==> config.mk <==
export PLATFORM = asap7
export DESIGN_NAME = alu32_issue_ctrl
export DESIGN_NICKNAME = d
export VERILOG_FILES = /design/src/rtl/alu32_issue_ctrl.sv
export SDC_FILE = /design/constraint.sdc
export NUM_CORES = 1
export LEC_CHECK = 0
export BUFFER_PORTS_ARGS = -buffer_cell BUFx2_ASAP7_75t_R
export CAP_MARGIN = 30
export CORE_UTILIZATION = 30
export CORNER = TC
export DETAILED_ROUTE_END_ITERATION = 12
export PLACE_DENSITY = 0.65
export SYNTH_ARGS = -nofsm -noshare
export SYNTH_HDL_FRONTEND = slang
export SYNTH_SLANG_ARGS = --single-unit
==> constraint.sdc <==
# times in ps, capacitances in fF
create_clock -name Clk -period 960 [get_ports Clk]
set_input_delay 96 -clock Clk [delete_from_list [all_inputs] [get_ports Clk]]
set_output_delay 96 -clock Clk [all_outputs]
set_load 0.5 [all_outputs]
==> src/rtl/alu32_issue_ctrl.sv <==
`default_nettype none
// +----------------------------------------------------------------------------+
// | Module   : alu32_issue_ctrl                                                |
// | Purpose  : Issue/sequencing stage ahead of the ALU32 gated logic units.    |
// |            Accepts an operand pair and opcode, holds the operands on the   |
// |            unit inputs, enables one unit for EXEC_CYCLES settle cycles,    |
// |            captures the OR-combined unit result and presents it           |
// |            downstream over a valid/ready handshake.                        |
// | Options  : ALU_ISSUE_ZFLAG_EN - build the registered result-is-zero flag.  |
// | Revision : 1.0 - initial release                                           |
// +----------------------------------------------------------------------------+
module alu32_issue_ctrl #(
  parameter int NUM_UNITS   = 5,
  parameter int EXEC_CYCLES = 1,
  parameter int CNT_W       = 4
) (
  input  logic                 Clk,
  input  logic                 Rst,
  input  logic                 InValid,
  output logic                 InReady,
  input  logic [31:0]          InA,
  input  logic [31:0]          InB,
  input  logic [2:0]           InOp,
  output logic [31:0]          OpA,
  output logic [31:0]          OpB,
  output logic [NUM_UNITS-1:0] UnitEn,
  input  logic [31:0]          UnitResult,
  output logic                 OutValid,
  input  logic                 OutReady,
  output logic [31:0]          OutData,
  output logic                 OutErr,
  output logic                 OutZero
);

  typedef enum logic [1:0] {
    S_IDLE = 2'd0,
    S_EXEC = 2'd1,
    S_DONE = 2'd2
  } state_t;

  localparam logic [CNT_W-1:0]     c_cnt_init = CNT_W'(EXEC_CYCLES - 1);
  localparam logic [NUM_UNITS-1:0] c_one      = NUM_UNITS'(1);
  localparam logic [3:0]           c_num_op   = 4'(NUM_UNITS);

  state_t                 r_state;
  logic                   r_in_ready;
  logic                   r_out_valid;
  logic [31:0]            r_op_a;
  logic [31:0]            r_op_b;
  logic [NUM_UNITS-1:0]   r_unit_en;
  logic [31:0]            r_out_data;
  logic                   r_out_err;
  logic [CNT_W-1:0]       r_cnt;

  logic                   w_legal;
  logic [NUM_UNITS-1:0]   w_onehot;
  logic                   w_capture;

  // Opcode legality and the one-hot enable pattern it selects
  always_comb begin
    w_legal   = ({1'b0, InOp} < c_num_op);
    w_onehot  = c_one << InOp;
    w_capture = (r_state == S_EXEC) && (r_cnt == '0);
  end

  // Main sequencer: every output is a register so UnitEn cannot glitch
  always_ff @(posedge Clk or posedge Rst) begin
    if (Rst) begin
      r_state     <= S_IDLE;
      r_in_ready  <= 1'b1;
      r_out_valid <= 1'b0;
      r_op_a      <= '0;
      r_op_b      <= '0;
      r_unit_en   <= '0;
      r_out_data  <= '0;
      r_out_err   <= 1'b0;
      r_cnt       <= '0;
    end else begin
      case (r_state)
        S_IDLE: begin
          if (InValid) begin
            r_op_a     <= InA;
            r_op_b     <= InB;
            r_in_ready <= 1'b0;
            if (w_legal) begin
              r_state   <= S_EXEC;
              r_cnt     <= c_cnt_init;
              r_unit_en <= w_onehot;
            end else begin
              // Illegal opcode skips execution entirely; no unit is enabled
              r_state     <= S_DONE;
              r_out_valid <= 1'b1;
              r_out_data  <= '0;
              r_out_err   <= 1'b1;
            end
          end
        end
        S_EXEC: begin
          if (r_cnt != '0) begin
            r_cnt <= r_cnt - 1'b1;
          end else begin
            r_out_data  <= UnitResult;
            r_out_err   <= 1'b0;
            r_unit_en   <= '0;
            r_out_valid <= 1'b1;
            r_state     <= S_DONE;
          end
        end
        S_DONE: begin
          if (OutReady) begin
            r_out_valid <= 1'b0;
            r_in_ready  <= 1'b1;
            r_state     <= S_IDLE;
          end
        end
        default: begin
          r_state     <= S_IDLE;
          r_in_ready  <= 1'b1;
          r_out_valid <= 1'b0;
          r_unit_en   <= '0;
        end
      endcase
    end
  end

`ifdef ALU_ISSUE_ZFLAG_EN
  logic r_out_zero;

  // Zero flag captured alongside OutData; illegal opcodes report a zero result
  always_ff @(posedge Clk or posedge Rst) begin
    if (Rst) begin
      r_out_zero <= 1'b0;
    end else if ((r_state == S_IDLE) && InValid && !w_legal) begin
      r_out_zero <= 1'b1;
    end else if (w_capture) begin
      r_out_zero <= (UnitResult == 32'h0);
    end
  end

  assign OutZero = r_out_zero;
`else
  assign OutZero = 1'b0;
`endif

  assign InReady  = r_in_ready;
  assign OutValid = r_out_valid;
  assign OpA      = r_op_a;
  assign OpB      = r_op_b;
  assign UnitEn   = r_unit_en;
  assign OutData  = r_out_data;
  assign OutErr   = r_out_err;

endmodule
`default_nettype wire

Word level (Yosys, flattened, before mapping) --
Cells that the tools add are included.
Storage, ports and cells: flip-flop bits (word level) 110, bits of input ports 103, output and inout bits 105
Cells by class: add/subtract/negate cells 1, $lt $le $gt $ge 1, equality and inequality tests 8, shifts and indexed selects 1, muxes and demuxes 27, bitwise operators 2, reduce and logical (&&, ||, !) cells 10
Operators by type and width (count):
- two-way mux 32 bit | 3
- one-hot mux 32 bit (2 select lines) | 1
- AND reduction 4 bit | 4
- two-way mux 5 bit | 3
- one-hot mux 5 bit (3 select lines) | 1
- two-way mux 4 bit | 3
- inequality test 2 bit (second input constant) | 5
- two-way mux 2 bit | 4
- one-hot mux 4 bit (2 select lines) | 1
- two-way mux 1 bit | 7
- one-hot mux 1 bit (3 select lines) | 2
- one-hot mux 2 bit (3 select lines) | 1
- AND reduction 3 bit | 2
- << shifter 1 x 3 -> 5 bit (first input constant) | 1
- nonzero test 4 bit | 1
- subtractor 4 x 1 -> 4 bit (second input constant) | 1
- < comparator 3 bit (second input constant) | 1
- equality test 2 x 1 -> 1 bit (second input constant) | 1
- equality test 2 bit (second input constant) | 1
- logical NOT 2 bit | 1
- inequality test 2 x 1 -> 1 bit (second input constant) | 1
- inverter 1 bit | 2
- one-hot mux 1 bit (2 select lines) | 1
- AND reduction 2 bit | 1
- nonzero test 2 bit | 1

Longest topological paths before layout --
Gate-level depths: netlist of run 1.
depth in word-level cells 4, depth in mapped cells 7, mapped depth without buffers 4

Least setup slack after synthesis of run 1 --
Ideal clock, no wire load.
kind reg-to-reg, start reg r_cnt[2], end reg r_out_data[0] (netlist: OutData[0]), library setup time 20.8 ps, arrival time 242.3 ps, data required time 939.2 ps, setup slack 696.9 ps, stages on the path, launching flop included 7, buffers on the path 2, clock period less this slack 263.1 ps, path through DFFASRHQNx1 AND4x1 BUFx6f OR3x2 NAND3x2 BUFx6f AO32x2
Between the ends: cells in the longest elaborated chain, start to end 3
Ends and longest elaborated chain:
- start: declaration | RTL line 53 | logic [CNT_W-1:0] r_cnt;
- start signal: assignment | RTL line 87 | r_cnt <= c_cnt_init;
- start signal: assignment | RTL line 100 | r_cnt <= r_cnt - 1'b1;
- nonzero test 4 bit | RTL line 99 | if (r_cnt != '0) begin
- inequality test 2 bit (no source line)
- AND reduction 4 bit (no source line)
- end signal: assignment | RTL line 102 | r_out_data <= UnitResult;
- end: declaration | RTL line 51 | logic [31:0] r_out_data;
No other way between the ends. A chain may end at the register's enable or synchronous reset.

Worst setup path in the final report of run 1 --
start reg r_state[1], end reg r_op_b[3] (netlist: OpB[3])
Between the ends: cells in the longest elaborated chain, start to end 2
Ends and longest elaborated chain:
- start: declaration | RTL line 45 | state_t r_state;
- start signal: assignment | RTL line 69 | r_state <= S_IDLE;
- start signal: assignment | RTL line 86 | r_state <= S_EXEC;
- start signal: assignment | RTL line 91 | r_state <= S_DONE;
- logical NOT 2 bit | RTL line 79 | case (r_state)
- AND reduction 2 bit (no source line)
- end signal: assignment | RTL line 83 | r_op_b <= InB;
- end: declaration | RTL line 49 | logic [31:0] r_op_b;
No other way between the ends.

==> metrics.yaml, run 1 <==
synthFlopType: "DFFASRHQNx1"
rows: 56
synth_comb_area_leader: "compound AO/OA/AOI/OAI gates"
synthTopCellsByArea: "DFFASRHQNx1 59%, OA21x2 9.6%, NAND2x1 8.7%"
num_vias: 5250
combinationalPowerShare_pct: 45.1
gp_congestion: 0.532
drv_cap: 0
cpMaxStageDelayCell: "DFFASRHQNx1"
placed_cells: 866
grt_pass1_wl_um: 2540
grt_max_degree: 129
path_class: "flip-flop to flip-flop"
p_sw_uw: 213
cts_hold_buffers: 0
top_layer: "M5"
io_buffers: 206
worstSkewPairLatency_ps: 66
wirelength_um: 1630
drive_gt1_share_pct: 43.0
synth_top_area_share_pct: 58.7
yosysTopAreaCell: "DFFASRHQNx1"
max_freq_ghz: 2.50
cp_max_fo: 76
synthAdderAreaFrac_pct: 0
period_needed_ps: 399
clk_pin_slew_ps: 31
max_stage_delay_ps: 106
hold_class: "input pin to async pin"
drt_iter0_markers: 89
maxSlewViolCount: 0
swShare_pct: 34.1
area_delta_synth_final_pct: 33.7
clockBufferDepth: 2
core_um2: 232
clkSinkCount: 110
final_antenna_net_count: 0
num-nets-final: 870
syn-cell-area_um2: 71.0
synth_simple_gate_area_share_pct: 11.8
grt_pass1_vias: 4808
synth_seq_cells: 110
start_kind: "flip-flop"
viasPerCell: 5.94
status: "finished, final reports clean"
cts_buffers: 9
leakage_nw: 61.7
n_antenna_cell: 0
p_clk_share_pct: 13.5
relSlewSlack_pct: 23.4
route.m4.wl_um: 274
dp_hpwl_um: 1190
crit_arrival_ps: 449
grt.overflow.total: 0
die_w_um: 17.4
cp.required_ps: 1010
cpMostUsedCell: "NAND2x1"
dieArea_um2: 302
synth_most_common_cell: "INVx1"
post-cts-setup-buffer-count: 0
period_share_pct: 41.6
p_int_uw: 411
p_per_area_nw_per_um2: 6580
dr.pass1.iters: 3
start_util_pct: 30.6
fin_cells: 884
yosysWarnings: 1
share_seq_of_total_power_pct: 41.5
die_h_um: 17.4
synth_compound_area_share_pct: 18.7
grt.total_usage_pct: 6.53
cts_tree: "done"
syn_avg_cell_area_um2: 0.153
hold_violations: 0
yosysSeqAreaShare_pct: 58.7
boundaryPins: 208
end_kind: "flip-flop"
netlist_instances: 464
async_flop_share_pct: 100
synth_commonest_cells: "114 x INVx1, 110 x DFFASRHQNx1, 71 x NAND2x1"
yosys.area_share.xor_xnor_pct: 0.226
report.final.setup_viol: 0
path_buf_inv: 2
whs_ps: 40.5
peakVddDrop_v: 0.00282
worst_clock_skew_ps: 4.25
clockRootBuffer: "BUFx4"
post_cts_resized: 0
critPathTopFamily: "flip-flops"
m2_length_um: 634
crit_chain: "NAND2x1, OR2x2, BUFx6f, BUFx24, NAND2x1, OA21x2"
tightest_slew_ps: 245
synth_cell_types: 31
wire_per_inst_um: 1.85
cts_max_level: 3
rsz0062_at_grt: "no"
drc_errors: 0
fin_setup_tns_ps: 0
wl_m3_um: 656
==> cell families (layout without fill, tap and decap cells) <==
logic type	after synthesis	after routing
AOI/OAI and AO/OA	119	119
DFF	110	110
other	2	111
and+or+nand+nor	91	91
xor gates and xnor gates	1	1
buffers and inverters	141	340
==> routing by layer <==
metal  track usage, %  up-vias
M1                  -     1960
M2               15.4     2795
M3               10.6      411
M4               4.57       84
M5               2.16        0
M6                  0        0
M7                  0        -
==> worst paths after layout <==
kind,to,cells after the start,slack (ps),from
min,OpA[29],2,40,Rst
max,OpB[3],6,561,r_state[1]
max in group asynchronous,InReady,4,707,Rst
min reg2reg,r_cnt[3],1,53,r_cnt[3]
min in group Clk,OpA[19],2,45,InA[19]
max reg2reg,OpB[3],6,561,r_state[1]
==> state kept, by name (all words and copies together), names as in the netlist <==
| register | flops |
|---|---|
| InReady | 1 |
| OpA | 32 |
| OpB | 32 |
| OutData | 32 |
| OutErr | 1 |
| OutValid | 1 |
| UnitEn | 5 |
| r_cnt | 4 |
| r_state | 2 |
==> final cells by class <==
type,instances,area [um^2]
repair buffers,210,16.1
clock buffers,14,1.91
inverters,114,5.02
multi-input cells,211,21.8
fillers,1183,137
flip-flops and latches,110,41.7
tie cells,111,4.86
well taps,112,3.27
clock inverters,2,0.204
==> power groups by stage <==
stage | Clock [mW] | Combinational, mW | Sequential, mW
floorplan | 0 | 0.205 | 0.257
global placement | 0 | 0.279 | 0.263
detailed placement | 0 | 0.280 | 0.264
CTS | 0.0860 | 0.281 | 0.259
global route | 0.0906 | 0.298 | 0.263
finish | 0.0841 | 0.281 | 0.259
==> cell usage in the layout (no fill, tap or decap), types with 2 or more instances in the layout <==
cell type and n:
BUFx2 206, BUFx10 4, DFFASRHQNx1 110, NAND2x1 71, NOR2x1 2, AO32x1 5
OA211x2 3, AO32x2 28, OA21x2 67, TIEHIx1 110, AND2x2 3, BUFx24 2
OAI21x1 6, BUFx4 9, AO21x1 5, OR4x1 3, INVx1 113, OR3x1 5
==> stage by stage <==
stage               instance area [um^2]  setup WS, ps  util [%]  power [mW]
floorplan                           75.8           445         -       0.462
global placement                    91.9           570      39.6       0.542
detailed placement                  91.9           571      39.6       0.544
CTS                                 94.0           571      40.5       0.626
global route                        94.9           557      40.9       0.651
finish                              94.9           561      40.9       0.624
No activity file was read; power rests on OpenSTA's default activity.
==> run 2, diff against run 1 <==
Settings changed: ABC_AREA from default to 1, PLACE_DENSITY 0.65 to 0.67.
Clock period 960 ps to 360 ps, I/O delays scaled along.
==> run 2 against run 1 <==
Die area grew 4.0%; critical path depth grew 1; cell count grew 29%; highest routed layer unchanged; critical path type unchanged; non-clock buffer count grew 203; critical endpoint is now OutData[6]; core utilization grew 5.8 points; flip-flop and latch count is the same.
==> metrics.yaml, run 2 <==
status: "finished, final reports clean"  # unchanged
netlist_instances: 509  # was 464
synth_compound_area_share_pct: 16.1  # was 18.7%
crit_arrival_ps: 345  # was 449 ps
synth_comb_area_leader: "simple AND/OR/NAND/NOR gates"  # was compound AO/OA/AOI/OAI gates
cp_max_fo: 14  # was 76
hold_violations: 0  # unchanged
relSlewSlack_pct: 50.6  # was 23.4%
synth_commonest_cells: "112 x INVx1, 110 x DFFASRHQNx1, 78 x NOR2x1"  # was 114 x INVx1, 110 x DFFASRHQNx1, 71 x NAND2x1
die_w_um: 17.7  # was 17.4 um
period_share_pct: 82.5  # was 41.6%
synthTopCellsByArea: "DFFASRHQNx1 56%, NOR2x1 9.2%, AO21x1 7.8%"  # was DFFASRHQNx1 59%, OA21x2 9.6%, NAND2x1 8.7%
start_kind: "flip-flop"  # unchanged
final_common_cell: "BUFx2"  # unchanged
synth_top_area_share_pct: 56.2  # was 58.7%
leakage_nw: 74.4  # was 61.7 nW
cp.required_ps: 408  # was 1010 ps
area_delta_synth_final_pct: 51.7  # was 33.7%
grt.total_usage_pct: 6.98  # was 6.53%
final_cell_mix: "399 x BUFx2, 111 x INVx1, 110 x DFFASRHQNx1, 110 x TIEHIx1, 78 x NOR2x1"  # was 206 x BUFx2, 113 x INVx1, 110 x DFFASRHQNx1, 110 x TIEHIx1, 71 x NAND2x1
dr.pass1.iters: 3  # unchanged
fin_area_um2: 113  # was 94.9 um^2
path_class: "flip-flop to flip-flop"  # unchanged
maxSlewViolCount: 0  # unchanged
n_antenna_cell: 0  # unchanged
start_util_pct: 30.8  # was 30.6%
p_per_area_nw_per_um2: 14900  # was 6580 nW/um^2
postPlaceCellArea_um2: 96.7  # was 91.9 um^2
grt_max_degree: 48  # was 129
fin_setup_tns_ps: 0  # unchanged
grt_pass1_wl_um: 2910  # was 2540 um
synth_cell_types: 21  # was 31
drt_iter0_markers: 104  # was 89
report.final.setup_viol: 0  # unchanged
async_flop_share_pct: 100  # unchanged
clockRootBuffer: "BUFx4"  # unchanged
viasPerCell: 5.38  # was 5.94
yosysSeqAreaShare_pct: 56.2  # was 58.7%
rsz0062_at_grt: "no"  # unchanged
drc_errors: 0  # unchanged
drv_cap: 0  # unchanged
worst_clock_skew_ps: 4.57  # was 4.25 ps
drive_gt1_share_pct: 43.2  # was 43.0%
synth_simple_gate_area_share_pct: 17.7  # was 11.8%
cts_buffers: 9  # unchanged
dp_hpwl_um: 1270  # was 1190 um
synth_seq_cells: 110  # unchanged
worstSkewPairLatency_ps: 67  # was 66 ps
max_freq_ghz: 3.37  # was 2.50 GHz
die_h_um: 17.7  # was 17.4 um
yosysTopAreaCell: "DFFASRHQNx1"  # unchanged
end_kind: "flip-flop"  # unchanged
num_vias: 6121  # was 5250
rows: 57  # was 56
num-nets-final: 1122  # was 870
period_needed_ps: 297  # was 399 ps
clkSinkCount: 110  # unchanged
wirelength_um: 1820  # was 1630 um
clockBufferDepth: 2  # unchanged
worstReg2RegStart: "r_state[1]"  # unchanged
peakVddDrop_v: 0.00460  # was 0.00282 V
synth_most_common_cell: "INVx1"  # unchanged
cts_max_level: 3  # unchanged
synthFlopType: "DFFASRHQNx1"  # unchanged
post-cts-setup-buffer-count: 0  # unchanged
wire_per_inst_um: 1.60  # was 1.85 um
dieArea_um2: 314  # was 302 um^2
gp_congestion: 0.531  # was 0.532
core_um2: 241  # was 232 um^2
syn_avg_cell_area_um2: 0.146  # was 0.153 um^2
grt_pass1_vias: 5996  # was 4808
grt.overflow.total: 0  # unchanged
final_antenna_net_count: 0  # unchanged
boundaryPins: 208  # unchanged
worstHoldStart: "InA[14]"
tightest_slew_ps: 158  # was 245 ps
cts_tree: "done"  # unchanged
grt-busiest-layer: "M2"  # unchanged
globalRoutem2Util_pct: 15.8  # was 15.4%
yosysWarnings: 1  # unchanged
use_m3_pct: 13.2  # was 10.6%
yosys.area_share.xor_xnor_pct: 0.216  # was 0.226%
clk_pin_slew_ps: 31  # about the same
startpoint: "r_state[1]"  # unchanged
synthAdderAreaFrac_pct: 0  # unchanged
io_buffers: 206  # unchanged
grt_util_m4_pct: 2.87  # was 4.57%
hold_class: "input pin to flip-flop"  # was input pin to async pin
syn-cell-area_um2: 74.2  # was 71.0 um^2
-- run 2: changes by cell type after synthesis, moves of 8 or more --
| cell | delta |
|---|---|
| OA21x2 | -66 |
| NOR2x1 | +76 |
| AO21x1 | +61 |
| AO32x2 | -28 |
| AOI21x1 | +12 |
| OAI21x1 | +33 |
| NOR3x1 | +8 |
| NAND2x1 | -29 |
-- run 2: cell families after synthesis --
logic type,count (synthesis)
AND/OR/NAND/NOR,140
flip-flops,110
buffers and inverters,137
other,2
AO/OA/AOI/OAI,119
XOR/XNOR,1
-- run 2: metal layers --
metal | routed length (um) | share of wire, %
M7 | 0 | 0
M6 | 0 | 0
M5 | 95 | 5.2
M4 | 193 | 11
M3 | 832 | 46
M2 | 694 | 38
-- run 2: metrics by stage --
step | hold WS [ps] | setup WS (ps) | power (mW) | cells | utilization (%)
floorplan | 43.2 | 89.3 | 1.22 | 618 | -
global placement | 56.7 | 66.6 | 1.45 | 929 | 40.1
detailed placement | 56.5 | 62.2 | 1.45 | 929 | 40.1
CTS | 0.0149 | 62.4 | 1.69 | 1125 | 46.3
global route | 0.00239 | 49.5 | 1.75 | 1137 | 46.7
finish | 4.67 | 62.8 | 1.68 | 1137 | 46.7
-- run 2: area by class of cell --
type                    count  area (um^2)
fillers                  1190          128
flip-flops and latches    110         41.7
repair buffers            413         30.5
multi-input cells         260         25.3
inverters                 114         5.07
tie cells                 111         4.86
well taps                 114         3.32
clock buffers              11         1.30
clock inverters             4        0.467
-- run 2: what timing repair did --
action / CTS / global route
resized for setup: 0 / 0
endpoints found under the setup margin: 0 / 0
hold buffers: 181 / 12
endpoints found under the hold margin: 120 / 12
-- run 2: final timing paths --
check	endpoint	slack [ps]	cells past startpoint
max	OutData[6]	63	7
min	OpA[14]	5	3
max reg2reg	OutData[6]	63	7
min reg2reg	OutData[13]	55	1
max in group asynchronous	OpA[11]	233	4
min in group asynchronous	OpB[25]	7	3
-- run 2: where the power goes --
group          leakage, nW  total (mW)  switching (mW)  internal [mW]
logic                 53.9       0.807           0.408          0.399
clock network         2.23       0.200           0.126         0.0747
registers             18.2       0.670           0.121          0.548
total                 74.4        1.68           0.655           1.02
-- run 2: critical path, stage by stage (launching register included) --
cell and delay, ps:
DFFASRHQNx1 98, INVx4 19, NOR2x2 19, INVx2 17
OAI21x1 24, NOR2x2 42, BUFx6f 39, OAI21x1 14
==> run 3, diff against run 2 <==
Settings changed: ABC_AREA 1 to 0.
Clock period 360 ps to 245 ps, I/O delays scaled along.
==> run 3 against run 2 <==
The run now ends with setup timing unresolved; critical path type unchanged; sequential power is 52% higher; clock skew is 0.32 ps lower; sequential share of layout area is 0.46 points lower; flip-flop and latch count stayed put; cell count is 2.3% lower; wire length is 6.4% higher; power is 59% higher.
==> metrics.yaml, run 3 (same netlist as run 1, synthesis figures left out) <==
core_um2: 232  # was 241 um^2
violations: "setup timing"
boundaryPins: 208  # unchanged
io_buffers: 206  # unchanged
drv_cap: 0  # unchanged
relSlewSlack_pct: 65.3  # was 50.6%
final_common_cell: "BUFx2"  # unchanged
grt_max_degree: 57  # was 48
dr.pass1.iters: 4  # was 3
cts_buffers: 9  # unchanged
grt_pass1_wl_um: 2910  # about the same
clkSinkCount: 110  # unchanged
rows: 56  # was 57
wire_per_inst_um: 1.74  # was 1.60 um
whs_ps: 4.26  # was 4.67 ps
grt.overflow.total: 0  # unchanged
fin_ws_ps: -4.62  # was 62.8 ps
cts_max_level: 3  # unchanged
p_per_area_nw_per_um2: 23500  # was 14900 nW/um^2
grt-busiest-layer: "M2"  # unchanged
rsz0062_at_grt: "yes"  # was no
cp.required_ps: 296  # was 408 ps
period_needed_ps: 250  # was 297 ps
hold_class: "input pin to async pin"  # was input pin to flip-flop
viasPerCell: 5.78  # was 5.38
dp_hpwl_um: 1270  # about the same
area_delta_synth_final_pct: 60.5  # was 51.7%
grt_pass1_vias: 5979  # was 5996
wirelength_um: 1930  # was 1820 um
clockBufferDepth: 2  # unchanged
gp_congestion: 0.547  # was 0.531
grt.total_usage_pct: 7.34  # was 6.98%
fin_area_um2: 114  # was 113 um^2
period_share_pct: 102  # was 82.5%
max_freq_ghz: 4.01  # was 3.37 GHz
dieArea_um2: 302  # was 314 um^2
leakage_nw: 81.7  # was 74.4 nW
peakVddDrop_v: 0.00607  # was 0.00460 V
post-route-util_pct: 49.1  # was 46.7%
worst_clock_skew_ps: 4.25  # was 4.57 ps
cp_max_fo: 42  # was 14
globalRoutem2Util_pct: 16.3  # was 15.8%
maxSlewViolCount: 0  # unchanged
clk_pin_slew_ps: 31  # about the same
num_vias: 6421  # was 6121
postPlaceCellArea_um2: 94.9  # was 96.7 um^2
final_antenna_net_count: 0  # unchanged
start_util_pct: 30.6  # was 30.8%
num-nets-final: 1097  # was 1122
drc_errors: 0  # unchanged
worstSkewPairLatency_ps: 66  # was 67 ps
final_cell_mix: "407 x BUFx2, 113 x INVx1, 110 x DFFASRHQNx1, 110 x TIEHIx1, 67 x OA21x2"  # was 399 x BUFx2, 111 x INVx1, 110 x DFFASRHQNx1, 110 x TIEHIx1, 78 x NOR2x1
report.final.setup_viol: 10  # was 0
n_antenna_cell: 0  # unchanged
path_class: "flip-flop to flip-flop"  # unchanged
hold_violations: 0  # unchanged
use_m3_pct: 13.8  # was 13.2%
crit_arrival_ps: 301  # was 345 ps
start_kind: "flip-flop"  # unchanged
drive_gt1_share_pct: 58.4  # was 43.2%
drt_iter0_markers: 111  # was 104
fin_setup_tns_ps: -23.9  # was 0 ps
tightest_slew_ps: 111  # was 158 ps
clockRootBuffer: "BUFx4"  # unchanged
status: "finished with violations"  # was finished, final reports clean
die_w_um: 17.4  # was 17.7 um
cts_tree: "done"  # unchanged
end_kind: "flip-flop"  # unchanged
die_h_um: 17.4  # was 17.7 um
grt_util_m4_pct: 4.31  # was 2.87%
## run 3: layout make-up
class,count,area (um^2)
timing repair buffer,437,33.8
clock buffer,15,1.85
clock inverter,1,0.0875
sequential,110,41.7
multi-input combinational,211,23.3
tie,111,4.86
inverter,114,5.02
fill,1087,118
tap,112,3.27
## run 3: stage by stage
| step | power, mW | setup WS, ps | instances |
|---|---|---|---|
| after floorplan | 1.81 | -13.0 | 573 |
| after global placement | 2.20 | -0.607 | 891 |
| after detailed placement | 2.22 | -1.23 | 891 |
| after CTS | 2.57 | 0.941 | 1089 |
| after global routing | 2.78 | -8.23 | 1111 |
| final | 2.67 | -4.62 | 1111 |
## run 3: worst paths after layout
check                              end  slack (ps)  startpoint  cells after the start
setup / recovery               OpA[12]          -5  r_state[0]                      6
hold / removal             OutData[29]           4         Rst                      4
setup reg to reg               OpA[12]          -5  r_state[0]                      6
hold reg to reg              UnitEn[4]          55   UnitEn[4]                      1
max in group asynchronous       OpA[1]         146         Rst                      5
min in group Clk               OpB[18]           8     InB[18]                      4
## run 3: where the power goes
group,leakage (nW),internal [mW],switching (mW)
logic,60.0,0.755,0.586
registers,19.3,0.858,0.164
clock network,2.47,0.141,0.170
total,81.7,1.75,0.920
## run 3: metal layers
layer  vias up  share of wire, %  wire, um
M4          92                15       293
M6           0                 0         0
M1        2414                 -         -
M7           -                 0         0
M5           0               3.3        64
M3         517                46       887
M2        3398                36       687
## run 3: critical path, stage by stage, from the launching register on
cell	delay, ps
DFFASRHQNx1	68
BUFx3	26
NAND2x2	10
OR2x6	30
BUFx10	31
NAND2x1	23
OA21x2	24
## run 3: repair_timing
action,CTS,global route
resized for setup,0,33
endpoints found under the setup margin,1,65
cloned,0,2
endpoints found under the hold margin,127,10
hold buffers,182,17
pin swaps,1,8
setup buffers,0,4
